--- src/rtl/fifo_pkg.sv ---
// -----------------------------------------------------------------------------
// fifo_pkg
// Shared definitions for the thresholded FIFO (fifo_umbral) and its storage.
//   DATA_WIDTH_DEF : default data word width in bits
//   ADDR_WIDTH_DEF : default pointer width; depth is 2**ADDR_WIDTH
//   cnt_width()    : width of Count and of the thresholds. It is one bit wider
//                    than the pointers so that both 0 and DEPTH can be held.
//   fifo_flags_t   : the registered status flags, kept together so they are
//                    always updated as one coherent set.
// -----------------------------------------------------------------------------
package fifo_pkg;

   localparam int DATA_WIDTH_DEF = 6;
   localparam int ADDR_WIDTH_DEF = 2;

   // Occupancy runs from 0 to DEPTH inclusive, so it needs one extra bit.
   function automatic int cnt_width(input int addr_width);
      return addr_width + 1;
   endfunction

   typedef struct packed {
      logic empty;
      logic full;
      logic almost_empty;
      logic almost_full;
      logic pausa;
   } fifo_flags_t;

endpackage : fifo_pkg

--- src/rtl/fifo_umbral_if.sv ---
// -----------------------------------------------------------------------------
// fifo_umbral_if
// Bundles the producer/consumer side of fifo_umbral.
//
// Handshake:
//   push/pop are single-cycle requests that are sampled on the rising clock
//   edge. A push is taken when the FIFO is not full, or when it is full and a
//   pop is taken in the same cycle. A pop is taken when Count != 0. A rejected
//   request is simply dropped and latches Error_Fifo. Pausa is the
//   back-pressure hint that tells the producer to stop pushing. Fifo_Valid
//   qualifies Fifo_Data_out for exactly one cycle, one cycle after the
//   accepted pop.
//
// Modports:
//   master : producer/consumer side (drives requests, data-in and thresholds)
//   slave  : FIFO side (drives data-out, Count and the flags)
// -----------------------------------------------------------------------------
interface fifo_umbral_if #(
   parameter int DATA_WIDTH = fifo_pkg::DATA_WIDTH_DEF,
   parameter int ADDR_WIDTH = fifo_pkg::ADDR_WIDTH_DEF
);
   import fifo_pkg::*;

   localparam int CW = cnt_width(ADDR_WIDTH);

   logic                  push;
   logic                  pop;
   logic [DATA_WIDTH-1:0] Fifo_Data_in;
   logic [CW-1:0]         Umbral_AE;
   logic [CW-1:0]         Umbral_AF;

   logic [DATA_WIDTH-1:0] Fifo_Data_out;
   logic                  Fifo_Valid;
   logic [CW-1:0]         Count;
   logic                  Fifo_Empty;
   logic                  Fifo_Full;
   logic                  Almost_Empty;
   logic                  Almost_Full;
   logic                  Pausa;
   logic                  Error_Fifo;

   modport master (
      output push, pop, Fifo_Data_in, Umbral_AE, Umbral_AF,
      input  Fifo_Data_out, Fifo_Valid, Count,
             Fifo_Empty, Fifo_Full, Almost_Empty, Almost_Full, Pausa, Error_Fifo
   );

   modport slave (
      input  push, pop, Fifo_Data_in, Umbral_AE, Umbral_AF,
      output Fifo_Data_out, Fifo_Valid, Count,
             Fifo_Empty, Fifo_Full, Almost_Empty, Almost_Full, Pausa, Error_Fifo
   );

endinterface : fifo_umbral_if

--- src/rtl/fifo_umbral_mem.sv ---
// -----------------------------------------------------------------------------
// dual_port_memory
// Simple dual-port storage: one write port and one read port, with a
// registered read.
//   clk, rst_n : clock and asynchronous active-low reset. The reset clears only
//                the read register; the array itself is never reset.
//   wr_en, wr_addr, wr_data : write port, written on the rising edge
//   rd_en, rd_addr          : read port; rd_data updates on the next edge
//   rd_data                 : registered read data. It holds its value when
//                             rd_en is low.
// A read and a write to the same address in the same cycle return the OLD
// contents. The FIFO depends on this when it is full and pushes and pops at
// the same time.
// -----------------------------------------------------------------------------
module dual_port_memory
   import fifo_pkg::*;
#(
   parameter int DATA_WIDTH = DATA_WIDTH_DEF,
   parameter int ADDR_WIDTH = ADDR_WIDTH_DEF
) (
   input  logic                  clk,
   input  logic                  rst_n,
   input  logic                  wr_en,
   input  logic [ADDR_WIDTH-1:0] wr_addr,
   input  logic [DATA_WIDTH-1:0] wr_data,
   input  logic                  rd_en,
   input  logic [ADDR_WIDTH-1:0] rd_addr,
   output logic [DATA_WIDTH-1:0] rd_data
);

   localparam int DEPTH = 1 << ADDR_WIDTH;

   logic [DATA_WIDTH-1:0] mem [DEPTH];

   // The array has no reset. The FIFO's empty state makes sure stale words are
   // never read out.
   always_ff @(posedge clk) begin
      if (wr_en) begin
         mem[wr_addr] <= wr_data;
      end
   end

   always_ff @(posedge clk or negedge rst_n) begin
      if (!rst_n) begin
         rd_data <= '0;
      end else if (rd_en) begin
         rd_data <= mem[rd_addr];
      end
   end

endmodule : dual_port_memory

--- src/rtl/fifo_umbral.sv ---
// -----------------------------------------------------------------------------
// fifo_umbral
// Synchronous FIFO with programmable almost-empty/almost-full thresholds.
//   clk     : single clock, rising edge
//   reset_L : asynchronous, active-low reset
//   bus     : fifo_umbral_if.slave
//             push/pop/Fifo_Data_in  requests and write data
//             Umbral_AE/Umbral_AF    quasi-static thresholds
//             Fifo_Data_out/Valid    read data, valid one cycle after a pop
//             Count                  occupancy, 0..DEPTH
//             Fifo_Empty, Fifo_Full, Almost_Empty, Almost_Full, Pausa,
//             Error_Fifo (sticky until reset)
// Storage is held in dual_port_memory. Pointer, count and flag logic are here.
// All flags are registered from the next-state count, so in any cycle they
// agree with Count.
// -----------------------------------------------------------------------------
module fifo_umbral
   import fifo_pkg::*;
#(
   parameter int DATA_WIDTH = DATA_WIDTH_DEF,
   parameter int ADDR_WIDTH = ADDR_WIDTH_DEF
) (
   input  logic          clk,
   input  logic          reset_L,
   fifo_umbral_if.slave  bus
);

   localparam int            CW      = cnt_width(ADDR_WIDTH);
   localparam int            DEPTH   = 1 << ADDR_WIDTH;
   localparam logic [CW-1:0] DEPTH_C = CW'(DEPTH);

   localparam fifo_flags_t FLAGS_RESET = '{empty: 1'b1, full: 1'b0,
                                           almost_empty: 1'b0, almost_full: 1'b0,
                                           pausa: 1'b0};

   logic [ADDR_WIDTH-1:0] wr_ptr_q;
   logic [ADDR_WIDTH-1:0] rd_ptr_q;
   logic [CW-1:0]         count_q;
   logic [CW-1:0]         count_d;
   fifo_flags_t           flags_q;
   fifo_flags_t           flags_d;
   logic                  valid_q;
   logic                  error_q;
   logic [DATA_WIDTH-1:0] rd_data;

   logic is_empty;
   logic is_full;
   logic pop_acc;
   logic push_acc;
   logic err_event;

   // ---------------------------------------------------------------------------
   // Acceptance
   // ---------------------------------------------------------------------------
   assign is_empty = (count_q == '0);
   assign is_full  = (count_q == DEPTH_C);

   // A pop needs data. A push needs room, or a pop in the same cycle that frees
   // the slot being written.
   assign pop_acc  = bus.pop && !is_empty;
   assign push_acc = bus.push && (!is_full || pop_acc);

   // Errors: any pop while empty (even one paired with a push that is taken),
   // and a push while full that has no accepted pop to make room.
   assign err_event = (bus.pop && is_empty) || (bus.push && is_full && !pop_acc);

   // ---------------------------------------------------------------------------
   // Next-state count and flags
   // ---------------------------------------------------------------------------
   always_comb begin
      count_d = count_q;
      case ({push_acc, pop_acc})
         2'b10:   count_d = count_q + CW'(1);
         2'b01:   count_d = count_q - CW'(1);
         default: count_d = count_q;
      endcase
   end

   always_comb begin
      flags_d              = FLAGS_RESET;
      flags_d.empty        = (count_d == '0);
      flags_d.full         = (count_d == DEPTH_C);
      flags_d.almost_empty = (count_d <= bus.Umbral_AE) && (count_d != '0);
      flags_d.almost_full  = (count_d >= bus.Umbral_AF) && (count_d != DEPTH_C);
      flags_d.pausa        = flags_d.almost_full || flags_d.full;
   end

   // ---------------------------------------------------------------------------
   // State registers
   // ---------------------------------------------------------------------------
   always_ff @(posedge clk or negedge reset_L) begin
      if (!reset_L) begin
         wr_ptr_q <= '0;
         rd_ptr_q <= '0;
         count_q  <= '0;
         flags_q  <= FLAGS_RESET;
         valid_q  <= 1'b0;
         error_q  <= 1'b0;
      end else begin
         // The pointers wrap naturally at DEPTH because they are ADDR_WIDTH bits wide.
         if (push_acc) wr_ptr_q <= wr_ptr_q + ADDR_WIDTH'(1);
         if (pop_acc)  rd_ptr_q <= rd_ptr_q + ADDR_WIDTH'(1);
         count_q <= count_d;
         flags_q <= flags_d;
         valid_q <= pop_acc;
         if (err_event) error_q <= 1'b1;
      end
   end

   // ---------------------------------------------------------------------------
   // Storage
   // ---------------------------------------------------------------------------
   dual_port_memory #(
      .DATA_WIDTH (DATA_WIDTH),
      .ADDR_WIDTH (ADDR_WIDTH)
   ) u_mem (
      .clk     (clk),
      .rst_n   (reset_L),
      .wr_en   (push_acc),
      .wr_addr (wr_ptr_q),
      .wr_data (bus.Fifo_Data_in),
      .rd_en   (pop_acc),
      .rd_addr (rd_ptr_q),
      .rd_data (rd_data)
   );

   // ---------------------------------------------------------------------------
   // Outputs
   // ---------------------------------------------------------------------------
   assign bus.Fifo_Data_out = rd_data;
   assign bus.Fifo_Valid    = valid_q;
   assign bus.Count         = count_q;
   assign bus.Fifo_Empty    = flags_q.empty;
   assign bus.Fifo_Full     = flags_q.full;
   assign bus.Almost_Empty  = flags_q.almost_empty;
   assign bus.Almost_Full   = flags_q.almost_full;
   assign bus.Pausa         = flags_q.pausa;
   assign bus.Error_Fifo    = error_q;

endmodule : fifo_umbral

--- src/flat_wrapper.sv ---
// flat-port wrapper written by rule: the top's interface ports become plain ports
module fifo_umbral_flat import fifo_pkg::*;
#(
   parameter int DATA_WIDTH = DATA_WIDTH_DEF,
   parameter int ADDR_WIDTH = ADDR_WIDTH_DEF
)
  (clk, reset_L, bus_push, bus_pop, bus_Fifo_Data_in, bus_Umbral_AE, bus_Umbral_AF, bus_Fifo_Data_out, bus_Fifo_Valid, bus_Count, bus_Fifo_Empty, bus_Fifo_Full, bus_Almost_Empty, bus_Almost_Full, bus_Pausa, bus_Error_Fifo);
  fifo_umbral_if #(.DATA_WIDTH(DATA_WIDTH), .ADDR_WIDTH(ADDR_WIDTH)) bus_i ();
  input  logic clk;
  input  logic reset_L;
  input wire logic [$bits(bus_i.push)-1:0] bus_push;
  input wire logic [$bits(bus_i.pop)-1:0] bus_pop;
  input wire logic [$bits(bus_i.Fifo_Data_in)-1:0] bus_Fifo_Data_in;
  input wire logic [$bits(bus_i.Umbral_AE)-1:0] bus_Umbral_AE;
  input wire logic [$bits(bus_i.Umbral_AF)-1:0] bus_Umbral_AF;
  output wire logic [$bits(bus_i.Fifo_Data_out)-1:0] bus_Fifo_Data_out;
  output wire logic [$bits(bus_i.Fifo_Valid)-1:0] bus_Fifo_Valid;
  output wire logic [$bits(bus_i.Count)-1:0] bus_Count;
  output wire logic [$bits(bus_i.Fifo_Empty)-1:0] bus_Fifo_Empty;
  output wire logic [$bits(bus_i.Fifo_Full)-1:0] bus_Fifo_Full;
  output wire logic [$bits(bus_i.Almost_Empty)-1:0] bus_Almost_Empty;
  output wire logic [$bits(bus_i.Almost_Full)-1:0] bus_Almost_Full;
  output wire logic [$bits(bus_i.Pausa)-1:0] bus_Pausa;
  output wire logic [$bits(bus_i.Error_Fifo)-1:0] bus_Error_Fifo;
  assign bus_i.push = bus_push;
  assign bus_i.pop = bus_pop;
  assign bus_i.Fifo_Data_in = bus_Fifo_Data_in;
  assign bus_i.Umbral_AE = bus_Umbral_AE;
  assign bus_i.Umbral_AF = bus_Umbral_AF;
  assign bus_Fifo_Data_out = bus_i.Fifo_Data_out;
  assign bus_Fifo_Valid = bus_i.Fifo_Valid;
  assign bus_Count = bus_i.Count;
  assign bus_Fifo_Empty = bus_i.Fifo_Empty;
  assign bus_Fifo_Full = bus_i.Fifo_Full;
  assign bus_Almost_Empty = bus_i.Almost_Empty;
  assign bus_Almost_Full = bus_i.Almost_Full;
  assign bus_Pausa = bus_i.Pausa;
  assign bus_Error_Fifo = bus_i.Error_Fifo;
  fifo_umbral #(.DATA_WIDTH(DATA_WIDTH), .ADDR_WIDTH(ADDR_WIDTH)) u_core (.clk(clk), .reset_L(reset_L), .bus(bus_i));
endmodule
--- config.mk ---
export PLATFORM = ihp-sg13g2
export DESIGN_NAME = fifo_umbral_flat
export DESIGN_NICKNAME = d
export VERILOG_FILES = /design/src/rtl/fifo_pkg.sv /design/src/rtl/fifo_umbral_if.sv /design/src/rtl/fifo_umbral_mem.sv /design/src/rtl/fifo_umbral.sv /design/src/flat_wrapper.sv
export SDC_FILE = /design/constraint.sdc
export NUM_CORES = 1
export LEC_CHECK = 0
export BUFFER_PORTS_ARGS = -buffer_cell sg13g2_buf_2
export CAP_MARGIN = 10
export CORE_MARGIN = 35
export CORE_UTILIZATION = 56
export DETAILED_ROUTE_END_ITERATION = 10
export PLACE_DENSITY = 0.81
export SETUP_SLACK_MARGIN = 0.3
export SLEW_MARGIN = 10
export SYNTH_ARGS = -nofsm -noshare
export SYNTH_HDL_FRONTEND = slang
export SYNTH_SLANG_ARGS = --single-unit
--- constraint.sdc ---
create_clock -name clk -period 1.35 [get_ports clk]
set_input_delay 0.135 -clock clk [delete_from_list [all_inputs] [get_ports clk]]
set_output_delay 0.135 -clock clk [all_outputs]
set_load 0.01 [all_outputs]
==> impl_metrics.tcl <==
set metrics [dict create \
    grt-ovfl-total 0 \
    synth_xor_area_share_pct 1.94 \
    boundaryPins 32 \
    initial_core_util_pct 60.9 \
    ant_nets 0 \
    ctsHtreeMaxLevel 3 \
    ctsHoldBuffers 0 \
    setup_tns_ns 0 \
    routed-via-count 1414 \
    max-vdd-ir-drop_v 0.00829 \
    fin_hold_ws_ns 0.0806 \
    hold_class "in -> reg" \
    drc_errors 0 \
    cp_max_fo 7 \
    netlist_instances 155 \
    ff2ff_path_depth 7 \
    hold_violations 0 \
    grt.total_usage_pct 3.99 \
    fin_cells 246 \
    dr.pass1.iters 4 \
    yosysSeqAreaShare_pct 57.8 \
    synth-seq-cells 44 \
    cp-start-kind "flop" \
    crit_cells 7 \
    crit_type "reg -> reg" \
    path_common_cell "o21ai_1" \
    dp.cells 215 \
    wl_metal4_um 119 \
    final_nets 260 \
    coreArea_sq_um 6130 \
    hpwl_um 4990 \
    drv_fanout 0 \
    relSlewSlack_pct 85.9 \
    crit_required_ns 1.44 \
    n_antenna_cell 0 \
    period_needed_ns 1.14 \
    power_leakage_nw 134 \
    grt_pass1_wl_um 10300 \
    numCtsBuffers 9 \
    path_cells "nand3b_1, mux2_1, o21ai_1, buf_2, o21ai_1, nor2_1, a221oi_1" \
    wl_metal2_um 3680 \
    total_power_mw 5.01 \
    num_rows 20 \
    status "completed" \
    drt-initial-drc-count 105 \
    dieArea_sq_um 23000 \
    synth-simple-area-share_pct 8.65 \
    cp_slowest_cell "dfrbpq_2" \
    synth-compound-area-share_pct 5.15 \
    cp_top_family "compound AO/OA/AOI/OAI gates" \
    max_freq_ghz 0.878 \
    die_h_um 152 \
    yosysUniqueCellTypes 29 \
    cts_sinks 44 \
    drt-total-wl_um 6750 \
    worst-path-buf-inv 1 \
    setup_viol 0 \
    port_buffers 31 \
    finalClockSkew_ns 0.00637 \
    gp_congestion 0.510 \
    cts_root_buf "buf_4" \
    tightest_slew_ns 0.354 \
    antenna_found_initial 0 \
    die_w_um 152 \
    synth_comb_area_leader "multiplexers" \
    maxSlewViolCount 0 \
    tritoncts "done" \
    wl_per_cell_um 27.4 \
    grt_max_degree 9 \
    min_path_cells 2 \
    synth_flop_cell "dfrbpq_1" \
    arrival_ns 1.23 \
    cts_buffer_depth 2 \
    drive_above_1_share_pct 28.0 \
    wl_metal3_um 2960 \
    maxCapViolations 0 \
    vias_per_cell 5.75 \
    syn_area_per_cell_sq_um 24.1 \
    muxShareOfSynthArea_pct 21.7 \
    p_per_area_nw_per_um2 1110 \
    clk_pin_slew_ns 0.05 \
    syn-cell-area_sq_um 3730 \
    fin_util_pct 73.7 \
    max_stage_delay_ns 0.22 \
    syn_to_final_growth_pct 21.1 \
    clkLatencyLatePin_ns 0.23 \
    grt_pass1_vias 1473 \
    post-route-period-util_pct 84.4 \
    cp-end-kind "flop" \
    yosys_warnings 1 \
    tapcell.inserted 0 \
    rsz0062_at_grt "true" \
]
==> routing by layer <==
layer	up-vias	track usage (%)	part of all wire (%)
Metal5	-	0	0
Metal4	0	0	1.8
Metal3	26	6.36	44
Metal2	648	9.97	54
Metal1	740	-	-
==> final timing paths <==
path                                       startpoint                      end  slack, ns
worst max-delay path              u_core.bus.Count[0]   u_core.bus.Almost_Full       0.21
worst min-delay path                 bus_Umbral_AF[2]   u_core.bus.Almost_Full       0.08
worst max register to register    u_core.bus.Count[0]   u_core.bus.Almost_Full       0.21
worst min register to register  u_core.bus.Error_Fifo    u_core.bus.Error_Fifo       0.29
max in group asynchronous                     reset_L  u_core.u_mem.rd_data[5]       0.91
min in group asynchronous                     reset_L  u_core.bus.Almost_Empty       0.13
==> report_power, final <==
| part | switching, mW | internal [mW] |
|---|---|---|
| combinational | 0.587 | 0.951 |
| clock | 0.285 | 0.254 |
| sequential | 0.307 | 2.63 |
| total | 1.18 | 3.83 |
==> cell usage in the layout, fill, tap and decap left out <==
master and count:
a21oi_2 1, inv_2 2, dfrbpq_1 41, buf_8 2, mux4_1 6, a21o_2 1, xnor2_1 4, buf_4 10
mux2_1 32, or3_2 1, buf_1 20, a21oi_1 2, nor2_2 4, nand3_1 2, nand2_2 1, and4_1 1
a221oi_1 2, and2_1 1, a21o_1 3, dfrbpq_2 3, nor2_1 3, buf_2 39, nand2_1 5, or2_1 2
nand2b_1 4, xor2_1 1, nor2b_2 2, nor3_2 3, a22oi_1 1, nor2b_1 2, inv_1 11, tiehi 24
nand3b_1 2, o21ai_1 8
==> worst reg2reg max path, stage delays in order (launching register included) <==
cell and delay, ns:
dfrbpq_2 0.22, nand3b_1 0.11, mux2_1 0.16, o21ai_1 0.07, buf_2 0.13, o21ai_1 0.15
nor2_1 0.07, a221oi_1 0.09
==> state kept, by name (all words and copies together), names as in the netlist <==
name,count
u_core.bus.Almost_Empty,1
u_core.rd_ptr_q,2
u_core.u_mem.mem,24
u_core.bus.Count,3
u_core.bus.Pausa,1
u_core.wr_ptr_q,2
u_core.bus.Fifo_Valid,1
u_core.u_mem.rd_data,6
u_core.bus.Fifo_Full,1
u_core.bus.Error_Fifo,1
u_core.bus.Fifo_Empty,1
u_core.bus.Almost_Full,1
==> synthesized netlist by cell type, types with 3 or more instances <==
cell type / number / area [sq um]
dfrbpq_1: 44 / 2160
buf_1: 4 / 29.0
a21o_1: 3 / 38.1
a21oi_1: 3 / 27.2
nand2_1: 6 / 43.5
xnor2_1: 4 / 58.1
mux2_1: 32 / 581
o21ai_1: 8 / 72.6
mux4_1: 6 / 229
nor3_2: 3 / 49.0
nand2b_1: 4 / 36.3
nor2_1: 5 / 36.3
nor2b_1: 4 / 36.3
inv_1: 8 / 43.5
==> final cells by class <==
class	instances	area [sq um]
Sequential cell	44	2160
Fill cell	249	1610
Multi-Input combinational cell	94	1420
Timing Repair Buffer	62	561
Tie cell	24	174
Clock buffer	9	131
Inverter	9	52.6
Clock inverter	4	21.8
==> cells by family after synthesis <==
family | after synthesis
xor gates and xnor gates | 5
AOI/OAI and AO/OA | 18
buffers and inverters | 16
DFF | 44
other | 1
and+or+nand+nor | 33
muxes | 38
==> stage by stage <==
step / cell area, sq um / worst slack (ns)
2_1_floorplan: 3900 / 0.301
3_3_place_gp: 4150 / 0.179
3_5_place_dp: 4150 / 0.151
4_1_cts: 4470 / 0.251
5_1_grt: 4520 / 0.141
6_report: 4520 / 0.211
==> timing repair <==
| item | CTS | global route |
|---|---|---|
| setup endpoints to repair | 35 | 23 |
| resized for setup | 12 | 8 |
| setup buffers | 13 | 5 |
| pin swaps | 8 | 8 |
Power figures use the tool's default switching activity.
